==> src/rtl/demux1_to4_stream.sv <==
// demux1_to4_stream: registered 1-to-4 valid/ready stream demultiplexer with per-channel transfer counters
module demux1_to4_stream #(
   parameter int WIDTH = 8,
   parameter int CNT_W = 16
) (
   input  logic                 clk,
   input  logic                 rst_n,
   input  logic                 s_valid,
   output logic                 s_ready,
   input  logic [WIDTH-1:0]     s_data,
   input  logic [1:0]           s_sel,
   output logic [3:0]           m_valid,
   input  logic [3:0]           m_ready,
   output logic [WIDTH-1:0]     m_data,
   output logic [1:0]           m_sel,
   input  logic                 cnt_clr,
   output logic [4*CNT_W-1:0]   cnt
);
   typedef enum logic {EMPTY, FULL} state_t;
   state_t                    state_q, state_d;
   logic [WIDTH-1:0]          data_q, data_d;
   logic [1:0]                sel_q, sel_d;
   logic [3:0][CNT_W-1:0]     cnt_q, cnt_d;
   logic                      load, drain;
   always_comb begin
      drain   = (state_q == FULL) && m_ready[sel_q];
      s_ready = (state_q == EMPTY) || m_ready[sel_q];
      load    = s_valid && s_ready;
      state_d = load ? FULL : drain ? EMPTY : state_q;
      data_d  = load ? s_data : data_q;
      sel_d   = load ? s_sel : sel_q;
      m_valid = '0;
      m_valid[sel_q] = (state_q == FULL);
   end
   // clear takes priority over a same-cycle drain increment
   always_comb begin
      cnt_d = cnt_q;
      for (int k = 0; k < 4; k++)
         cnt_d[k] = cnt_clr ? '0 : (drain && sel_q == 2'(k)) ? cnt_q[k] + CNT_W'(1) : cnt_q[k];
   end
   always_ff @(posedge clk or negedge rst_n) begin
      if (!rst_n) begin
         state_q <= EMPTY;
         data_q  <= '0;
         sel_q   <= '0;
         cnt_q   <= '0;
      end else begin
         state_q <= state_d;
         data_q  <= data_d;
         sel_q   <= sel_d;
         cnt_q   <= cnt_d;
      end
   end
   assign m_data = data_q;
   assign m_sel  = sel_q;
   assign cnt    = cnt_q;
endmodule

==> config.mk <==
export PLATFORM = asap7
export DESIGN_NAME = demux1_to4_stream
export DESIGN_NICKNAME = d
export VERILOG_FILES = /design/src/rtl/demux1_to4_stream.sv
export SDC_FILE = /design/constraint.sdc
export NUM_CORES = 1
export LEC_CHECK = 0
export ABC_AREA = 0
export BUFFER_PORTS_ARGS = -buffer_cell BUFx2_ASAP7_75t_R
export CAP_MARGIN = 15
export CORE_AREA = 1 1 16.5 16.7
export CORNER = TC
export CTS_BUF_LIST = BUFx2_ASAP7_75t_R BUFx4_ASAP7_75t_R BUFx8_ASAP7_75t_R
export DETAILED_ROUTE_END_ITERATION = 10
export DIE_AREA = 0 0 17.5 17.7
export PLACE_DENSITY = 0.55
export SLEW_MARGIN = 15
export SYNTH_ARGS = -nofsm -noshare
export SYNTH_HDL_FRONTEND = slang
export SYNTH_SLANG_ARGS = --single-unit
==> constraint.sdc <==
# times in ps, capacitances in fF
create_clock -name clk -period 270 [get_ports clk]
set_clock_uncertainty 5 [all_clocks]
set_input_delay 13.5 -clock clk [delete_from_list [all_inputs] [get_ports clk]]
set_output_delay 13.5 -clock clk [all_outputs]
set_load 1 [all_outputs]
# Yosys cells after proc, flatten, opt, wreduce, memory -nomap -nowiden
# Cells that the tools add are included.
[word_totals]
out_inout_bits = 79
register_bits = 75
elab_cells = 46
[classes]
bitwise = 2
n_reduce_logical = 14
magnitude_cmp = 2
add_sub_neg = 4
n_eq_ne = 3
muxes = 14
[ops]
columns = ["op", "n"]
rows = [
  ["16-bit two-way mux", 8],
  ["16-bit by 1-bit adder with 16-bit output (second input constant)", 4],
  ["2-bit nonzero test", 5],
  ["1-bit logical AND", 7],
  ["4-bit AND", 1],
  ["2-bit equality test (second input constant)", 2],
  ["1-bit two-way mux", 4],
  ["2-bit by 3-bit less-than comparator with 1-bit output (second input constant)", 1],
  ["1-bit binary-select mux with 2-bit select", 1],
  ["1-bit demux with 2-bit select", 1],
  ["2-bit by 1-bit equality test with 1-bit output (second input constant)", 1],
  ["2-bit by 1-bit greater-or-equal comparator with 1-bit output (second input constant)", 1],
  ["2-bit logical NOT", 1],
  ["1-bit logical OR", 1],
  ["1-bit NOT", 1],
]

# Depth between registers and ports, before layout
# Gate-level depths: netlist (run 1).
[logic_depth]
ltp_word = 6
mapped_depth = 7
ltp_nobuf = 5

# Worst setup path before layout (run 1)
# OpenSTA, ideal clock, no wires.
[synth_timing]
path_type = "register to register"
startpoint = "register cnt_q, in the netlist cnt[1]"
endpoint = "register cnt_q, in the netlist cnt[10]"
path_slack_ps = -43.9
arrival_time_ps = 288.1
setup_ps = 20.9
stages_incl_launch_ff = 7
path_buffers = 1
t_required_ps = 244.1
period_less_slack_ps = 313.9
cell_sequence = "DFFASRHQNx1 OR4x1 OR5x1 BUFx3 OR5x1 OAI21x1 AND3x1"
[synth_via]
elab_chain_cells = 3
[synth_lines]
columns = ["item", "line", "text"]
rows = [
  ["start, declared", "23", "logic [3:0][CNT_W-1:0] cnt_q, cnt_d;"],
  ["start signal, assigned", "51", "cnt_q <= cnt_d;"],
  ["16-bit by 1-bit adder with 16-bit output", "39", "cnt_d[k] = cnt_clr ? '0 : (drain && sel_q == 2'(k)) ? cnt_q[k] + CNT_W'(1) : cnt_q[k];"],
  ["16-bit two-way mux (2 in series)", "39", ""],
]
# Every way passes these cells. The select of a mux whose other input is x is not followed.
# A chain may end at the register's enable or synchronous reset.

# Final worst setup path (run 1)
[layout_timing]
startpoint = "register cnt_q, in the netlist cnt[36]"
endpoint = "register cnt_q, in the netlist cnt[42]"
# Same word-level chain as after synthesis.

==> results.cfg, run 1 <==
[route]
drtIter0Drc = 63
drt-vias-per-instance = 5.779
drt_pass1_iterations = 2
drtAntennaViolNets = 0
post-route-drc-count = 0
routed_wl_mm = 1.396
avgRoutedWirePerCell_um = 1.702
via_count = 4739

[synth]
ys_seq_area_share_pct = 48.33
yosysWarnings = 1
yosys_most_used_dff = DFFASRHQNx1
yosysMostFrequentCell = INVx1
synth_area_um2 = 58.83
synth_commonest_cells = INVx1, DFFASRHQNx1, AND3x1
async_flop_share_pct = 100.0
yosysTopAreaCell = DFFASRHQNx1
synth_seq_cells = 75
synthTopCellsByArea = DFFASRHQNx1, XNOR2x2, INVx1
syn_area_per_cell_um2 = 0.1401
synth.distinct_cells = 24
synth_top_area_share_pct = 48.33
syn_inst = 420

[power_and_ir_drop]
power_density_nw_per_um2 = 9656
pwr-share-clk_pct = 24.0
comb_power_share_pct = 45.1
power.switching_fraction_pct = 36.20
p_switching_uw = 293.9
p_leak_nw = 75.85
power_frac_seq_pct = 30.9
internal-power_uw = 517.9
ir_drop_mv = 2.790
p_total_uw = 811.9

[outcome]
status = finished, violations left
violations = negative setup slack

[worst_setup_path]
end_kind = register
critPathKind = reg2reg
worstPathMaxFanout = 6
cpMostUsedCell = OR5x1
cp_slowest_stage_delay_ps = 64
crit_arrival_ps = 345
reg2regPathDepth = 6
critical_path.slowest_cell = DFFASRHQNx1
cp-start-kind = register
critical_path.cell_chain = OR5x1 > BUFx3 > OR3x2 > OR5x1 > XNOR2x2 > AND2x2
worstPathRequired_ps = 315

[placed_design]
place_hpwl_mm = 1.017
io_buffers = 96
dp_cells = 749
gp_congestion = 0.5274

[timing]
rsz0062_at_grt = true
hold_viol_final = 0
fin_crit_sh_pct = 111.0
finalCriticalPeriod_ps = 299.6
setup_viol = 57
setup_slack_ps = -29.60
worst_pin_slew_ps = 143.9
slew_violations = 0
slew_headroom_pct = 55.05
maxClockFrequency_mhz = 3338

[die]
die_h_um = 17.70
ios = 97
fp.dieArea_um2 = 309.8
core_um2 = 237.7
num_rows = 57
die_w_um = 17.50
initial_core_util_pct = 24.75

[global_route]
grt_pass1_wl_mm = 2.209
grt_pass1_vias = 4459
grt-ovfl-total = 0
grt_max_degree = 76
grt_usage_pct = 5.545

[clock_network]
clk_pin_slew_worst_paths_ps = 24
cts.sinks = 75
clock_tree.root_cell = BUFx4
cts_tree = done
clkLatencyLatePin_ps = 64
cts_buffers = 9
clk_path_buf_depth = 2
htree_num_levels = 3

[min_path]
hold_class = in2reg
worst_hold_path.num_cells = 5

[final_layout]
nets = 720
diodes = 0
fin_cells = 820
syn2layout_area_growth_pct = 42.93
layout-drive-gt1-share_pct = 44.05

[flow_run]
drv_cap = 0
-- stage by stage --
stage | util [%] | setup WS [ps] | hold slack, ps | TNS [ps] | area [um^2]
finish | 35.38 | -29.60 | 5.432 | -769.9 | 84.08
global route | 35.38 | -37.28 | 1.745 | -1281 | 84.08
CTS | 34.63 | -31.53 | 0.2080 | -915.6 | 82.30
detailed placement | 32.36 | -33.59 | 42.80 | -839.6 | 76.92
global placement | 32.36 | -30.71 | 42.61 | -754.6 | 76.92
floorplan | - | -37.89 | -12.66 | -731.4 | 62.17
-- final timing paths --
kind,start,to,slack (ps)
hold reg to reg,m_data[4]$_DFFE_PN0P_,m_data[4]$_DFFE_PN0P_,64
max in group asynchronous,rst_n,cnt[61]$_DFFE_PN0P_,181
setup / recovery,cnt[36]$_DFFE_PN0P_,cnt[42]$_DFFE_PN0P_,-30
setup reg to reg,cnt[36]$_DFFE_PN0P_,cnt[42]$_DFFE_PN0P_,-30
hold / removal,m_ready[3],cnt[48]$_DFFE_PN0P_,5
min in group asynchronous,rst_n,cnt[59]$_DFFE_PN0P_,14
-- final cells by class --
class,count,area [um^2]
tap,114,3.324
multi-input combinational,243,25.59
clock inverter,5,0.3499
inverter,83,3.762
timing repair buffer,215,18.25
clock buffer,10,1.094
tie,75,3.281
fill,1221,153.6
sequential,75,28.43
-- power groups by stage --
stage	Clock [mW]	Combinational [mW]	Sequential (mW)
after floorplan	0	0.153	0.261
after global placement	0	0.284	0.258
after detailed placement	0	0.283	0.258
after CTS	0.201	0.335	0.252
after global routing	0.213	0.384	0.253
final	0.195	0.366	0.251
-- critical path, delay by kind of cell (launching register included) --
kind,cells,cell delay (ps)
AND/OR/NAND/NOR,4,162
flip-flops,1,64
XOR/XNOR,1,31
buffers and inverters,1,23
-- registers in the layout, summed over array words and instances, names as in the netlist --
register,cells
state_q,1
m_data,8
m_sel,2
cnt,64
-- logic make-up (layout without fill, tap and decap cells) --
logic type / count (synthesis) / after routing / share of synthesized area, %
flops: 75 / 75 / 48.33
compound gates: 32 / 32 / 5.948
buf+inv: 101 / 313 / 8.724
xor+xnor: 30 / 30 / 8.278
other cells: 1 / 75 / 0.07435
simple gates: 181 / 181 / 28.65
-- per-layer routing --
layer	part of all wire, %	wire [um]	global-route usage, %
M7	0	0	0
M6	0	0	0
M5	2.2	31	1.410
M4	8.5	118	2.713
M3	49	679	10.83
M2	41	567	12.27
-- what timing repair did --
action | CTS | global route
setup endpoints to repair | 54 | 66
endpoints found under the hold margin | 91 | 3
cloned | 1 | 0
resized for setup | 14 | 17
pin swaps | 38 | 31
setup buffers | 15 | 13
hold buffers | 28 | 1
-- cell usage in the layout (no fill, tap or decap), drive strengths merged --
cell type | Yosys | final
BUF | 18 | 225
INV | 83 | 88
DFFASRHQN | 75 | 75
TIEHI | 1 | 75
AND3 | 40 | 40
XNOR2 | 30 | 30
OR4 | 28 | 28
AND2 | 28 | 28
OR3 | 26 | 26
NAND2 | 23 | 23
OR5 | 18 | 18
OAI21 | 15 | 15
OR2 | 12 | 12
AO21 | 10 | 10
NOR2 | 5 | 5
OA211 | 5 | 5
AND5 | 1 | 1
AOI211 | 1 | 1
AOI21 | 1 | 1
No activity file was read; power rests on OpenSTA's default activity.
==> run 2, diff against run 1 <==
- RECOVER_POWER: unset -> 25
==> run 2 against run 1 <==
Net effect: the flow finishes with violations (max-slew violations, negative setup slack); routed wire length stayed put; cell area hardly changed; utilization hardly changed; power hardly changed.
==> results.cfg, run 2 (synthesis gave the netlist of run 1 again) <==
[timing]
maxClockFrequency_mhz = 3338
rsz0062_at_grt = true
setup_viol = 57
finalCriticalPeriod_ps = 299.6
worst_pin_slew_ps = 338.3
fin_crit_sh_pct = 111.0
hold_viol_final = 0
slew_violations = 76
slew_headroom_pct = -5.706
setup_slack_ps = -29.60

[route]
drt_pass1_iterations = 2
via_count = 4737
routed_wl_mm = 1.396
drt-vias-per-instance = 5.777
wl_m3_um = 679
avgRoutedWirePerCell_um = 1.702
drtIter0Drc = 63
wl_m4_um = 118
post-route-drc-count = 0
wl_m2_um = 567
drtAntennaViolNets = 0

[outcome]
violations = max-slew violations, negative setup slack
status = finished, violations left

[worst_setup_path]
worstReg2RegStart = cnt[36]$_DFFE_PN0P_
cp-start-kind = register
critical_path.slowest_cell = DFFASRHQNx1
crit_arrival_ps = 345
regToRegEndpoint = cnt[42]$_DFFE_PN0P_
reg2regPathDepth = 6
worstPathRequired_ps = 315
cp_slowest_stage_delay_ps = 64
ff2ff_setup_slack_ps = -30
critical_path.cell_chain = OR5x1 > BUFx3 > OR3x2 > OR5x1 > XNOR2x2 > AND2x2
cpMostUsedCell = OR5x1
critPathKind = reg2reg
end_kind = register
worstPathMaxFanout = 6

[placed_design]
gp_congestion = 0.5274
place_hpwl_mm = 1.017
dpl-instance-area_um2 = 76.92
io_buffers = 96

[power_and_ir_drop]
p_switching_uw = 293.9
comb_power_share_pct = 45.1
internal-power_uw = 517.7
p_leak_nw = 75.71
power_frac_seq_pct = 31.0
power_density_nw_per_um2 = 9661
pwr-share-clk_pct = 24.0
ir_drop_mv = 2.791
power.switching_fraction_pct = 36.21

[final_layout]
syn2layout_area_growth_pct = 42.80
final.fill_count = 1220
diodes = 0
stdcell_area_um2 = 84.01
final_util_pct = 35.35
final_cell_mix = BUFx2, INVx1, DFFASRHQNx1, TIEHIx1, BUFx3
layout-drive-gt1-share_pct = 44.05
nets = 720
largest_register_ffs = 64
final_common_cell = BUFx2

[global_route]
grt_pass1_vias = 4459
grt_max_degree = 76
grt-ovfl-total = 0
grt_pass1_wl_mm = 2.209
grt_usage_pct = 5.545

[min_path]
whs_endpoint = cnt[48]$_DFFE_PN0P_
hold_start = m_ready[3]
worst_hold_path.num_cells = 5
hold_class = in2reg

[clock_network]
clk_path_buf_depth = 2
cts.sinks = 75
clk_pin_slew_worst_paths_ps = 25
cts_buffers = 9
cts_tree = done
clock_tree.root_cell = BUFx4
htree_num_levels = 3
clkLatencyLatePin_ps = 64

[die]
die_w_um = 17.50
initial_core_util_pct = 24.75
core_um2 = 237.7
die_h_um = 17.70
num_rows = 57
fp.dieArea_um2 = 309.8
ios = 97

[flow_run]
drv_cap = 0
==> run 2: changes by cell type in the layout (fill, tap and decap cells not counted) <==
cell / change
BUFx2: +1
BUFx6f: -1
==> run 2: how the worst max path moves through the flow <==
| stage | startpoint | to | slack, ps | depth (start not counted) |
|---|---|---|---|---|
| finish | cnt[36]$_DFFE_PN0P_ | cnt[42]$_DFFE_PN0P_ | -30 | 6 |
| global route | m_sel[0]$_DFFE_PN0P_ | cnt[63]$_DFFE_PN0P_ | -37 | 6 |
| CTS | cnt[36]$_DFFE_PN0P_ | cnt[42]$_DFFE_PN0P_ | -32 | 6 |
| detailed placement | m_sel[0]$_DFFE_PN0P_ | cnt[63]$_DFFE_PN0P_ | -34 | 6 |
| global placement | m_sel[0]$_DFFE_PN0P_ | cnt[63]$_DFFE_PN0P_ | -31 | 6 |
| floorplan | cnt[33]$_DFFE_PN0P_ | cnt[45]$_DFFE_PN0P_ | -38 | 5 |
==> run 2: metal layers <==
metal | share of wire (%) | global-route usage, %
M7 | 0 | 0
M6 | 0 | 0
M5 | 2.2 | 1.410
M4 | 8.5 | 2.713
M3 | 49 | 10.83
M2 | 41 | 12.27
==> run 2: repair_timing <==
| item | CTS | global route |
|---|---|---|
| hold endpoints to repair | 91 | 3 |
| cloned | 1 | 0 |
| setup buffers | 15 | 13 |
| hold buffers | 28 | 1 |
| pin swaps | 38 | 31 |
| setup endpoints to repair | 54 | 66 |
| gates resized for setup | 14 | 17 |
==> run 2: area by class of cell <==
cell class,count,area (um^2),share of cell area [%]
clock inverter,5,0.3499,0.4165
sequential,75,28.43,33.84
tie,75,3.281,3.905
clock buffer,10,1.094,1.302
tap,114,3.324,3.957
timing repair buffer,215,18.18,21.64
multi-input combinational,243,25.59,30.46
inverter,83,3.762,4.478
==> run 2: per-stage QoR <==
| stage | total power [mW] | worst slack, ps | std cells | setup TNS, ps | hold slack, ps |
|---|---|---|---|---|---|
| 5_1_grt | 0.8492 | -37.28 | 820 | -1281 | 1.745 |
| 2_1_floorplan | 0.4146 | -37.89 | 494 | -731.4 | -12.66 |
| 3_3_place_gp | 0.5418 | -30.71 | 749 | -754.6 | 42.61 |
| 6_report | 0.8116 | -29.60 | 820 | -769.8 | 5.416 |
| 4_1_cts | 0.7886 | -31.53 | 808 | -915.6 | 0.2080 |
| 3_5_place_dp | 0.5410 | -33.59 | 749 | -839.6 | 42.80 |
==> run 2: power groups by stage <==
stage / sequential [mW] / clock (mW) / combinational [mW]
after floorplan: 0.261 / 0 / 0.153
after global placement: 0.258 / 0 / 0.284
after detailed placement: 0.258 / 0 / 0.283
after CTS: 0.252 / 0.201 / 0.335
after global routing: 0.253 / 0.213 / 0.384
final: 0.251 / 0.195 / 0.366
==> run 2: worst max-delay path, delay by kind of cell, from the launching register on <==
family,cells,cell delay (ps)
AND/OR/NAND/NOR,4,162
buffers and inverters,1,23
flip-flops,1,64
XOR/XNOR,1,31
==> run 3, diff against run 2 <==
- GPL_ROUTABILITY_DRIVEN: unset -> 0
- SKIP_CTS_REPAIR_TIMING: unset -> 1
==> run 3 against run 2 <==
Net effect: cell area fell by 1.2%; the flow still finishes with violations (max-slew violations, negative setup slack); critical endpoint is now cnt[63]$_DFFE_PN0P_; routed wire length fell by 0.50%; utilization is 0.43 points lower; die area stayed put; largest power group unchanged.
==> results.cfg, run 3 (synthesis gave the netlist of run 1 again) <==
[outcome]
status = finished, violations left
violations = max-slew violations, negative setup slack

[timing]
worst_pin_slew_ps = 328.5
finalCriticalPeriod_ps = 304.7
setup_viol = 51
hold_slack_ps = 5.405
fin_crit_sh_pct = 112.9
slew_violations = 73
slew_headroom_pct = -2.669
maxClockFrequency_mhz = 3282
rsz0062_at_grt = true
setup_slack_ps = -34.72
hold_viol_final = 0

[route]
drt-vias-per-instance = 5.810
post-route-drc-count = 0
drtAntennaViolNets = 0
via_count = 4735
drt_pass1_iterations = 3
routed_wl_mm = 1.389
drtIter0Drc = 58
avgRoutedWirePerCell_um = 1.704

[final_layout]
syn2layout_area_growth_pct = 41.07
final.fill_count = 1204
largest_register_ffs = 64
diodes = 0
final_util_pct = 34.92
multi_input_area_um2 = 25.38
stdcell_area_um2 = 82.99
register_area_um2 = 28.43
final_cell_mix = BUFx2, INVx1, DFFASRHQNx1, TIEHIx1, BUFx3
final_common_cell = BUFx2
nets = 715
layout-drive-gt1-share_pct = 43.22

[power_and_ir_drop]
power_density_nw_per_um2 = 9421
p_leak_nw = 73.80
ir_drop_mv = 2.348

[worst_setup_path]
cpMostUsedCell = OR5x1
crit_start = m_sel[0]$_DFFE_PN0P_
crit_arrival_ps = 348
critical_path.cell_chain = BUFx3 > OR3x1 > OR5x1 > BUFx6f > OR5x1 > XNOR2x1 > AND2x4
worstReg2RegStart = m_sel[0]$_DFFE_PN0P_
critical_path.slowest_cell = DFFASRHQNx1
crit_family = simple AND/OR/NAND/NOR gates
critPathKind = reg2reg
cp-start-kind = register
worstPathMaxFanout = 8
critPathBufInv = 2
worstPathRequired_ps = 313
cp_slowest_stage_delay_ps = 63
end_kind = register
ff2ff_setup_slack_ps = -35

[placed_design]
io_buffers = 96
dp_slack_ps = -33.59
place_hpwl_mm = 1.017
dpl-instance-area_um2 = 76.92

[clock_network]
clk_path_buf_depth = 2
clk_pin_slew_worst_paths_ps = 24
clock_tree.root_cell = BUFx4
htree_num_levels = 3
clkLatencyLatePin_ps = 64
cts.sinks = 75
cts_buffers = 9
cts_tree = done

[min_path]
hold_start = m_ready[3]
hold_class = in2reg

[flow_run]
drv_cap = 0

[global_route]
grt_max_degree = 76
grt-ovfl-total = 0
grt_pass1_wl_mm = 2.102
grt_pass1_vias = 4211
grt_usage_pct = 5.287

[die]
die_h_um = 17.70
initial_core_util_pct = 24.75
num_rows = 57
fp.dieArea_um2 = 309.8
core_um2 = 237.7
ios = 97
die_w_um = 17.50
-- run 3: power breakdown --
group	switching [mW]	internal [mW]	total (mW)
Sequential	0.0111	0.239	0.250
Combinational	0.159	0.177	0.337
Clock	0.116	0.0789	0.195
Total	0.286	0.496	0.782
-- run 3: final timing paths --
kind	end	cells after the start
max reg2reg	cnt[63]$_DFFE_PN0P_	7
min in group asynchronous	cnt[55]$_DFFE_PN0P_	5
min	cnt[48]$_DFFE_PN0P_	5
max in group asynchronous	cnt[59]$_DFFE_PN0P_	6
max	cnt[63]$_DFFE_PN0P_	7
min reg2reg	m_data[4]$_DFFE_PN0P_	2
-- run 3: cell type report --
class	instances	share of cell area, %
clock inverters	5	0.4216
flip-flops and latches	75	34.26
repair buffers	210	20.99
clock buffers	10	1.318
inverters	83	4.462
tie cells	75	3.953
multi-input cells	243	30.59
well taps	114	4.006
-- run 3: stage by stage --
stage	setup TNS, ps	power (mW)	instances
after CTS	-1070	0.7369	764
final	-928.2	0.7818	815
after detailed placement	-839.6	0.5410	749
after global placement	-754.6	0.5418	749
after global routing	-1371	0.8183	815
after floorplan	-731.4	0.4146	494
-- run 3: per-layer routing --
layer	global-route usage, %	vias up	wire, um
M2	11.91	2631	568
M6	0	0	0
M1	-	1853	-
M5	1.320	0	30
M4	2.878	51	121
M7	0	-	0
M3	9.959	200	669
-- run 3: tightest hold or removal path, stage by stage --
cell and delay (ps):
BUFx2 16, INVx1 16, OR2x2 24, NAND2x1 7, AND3x1 15
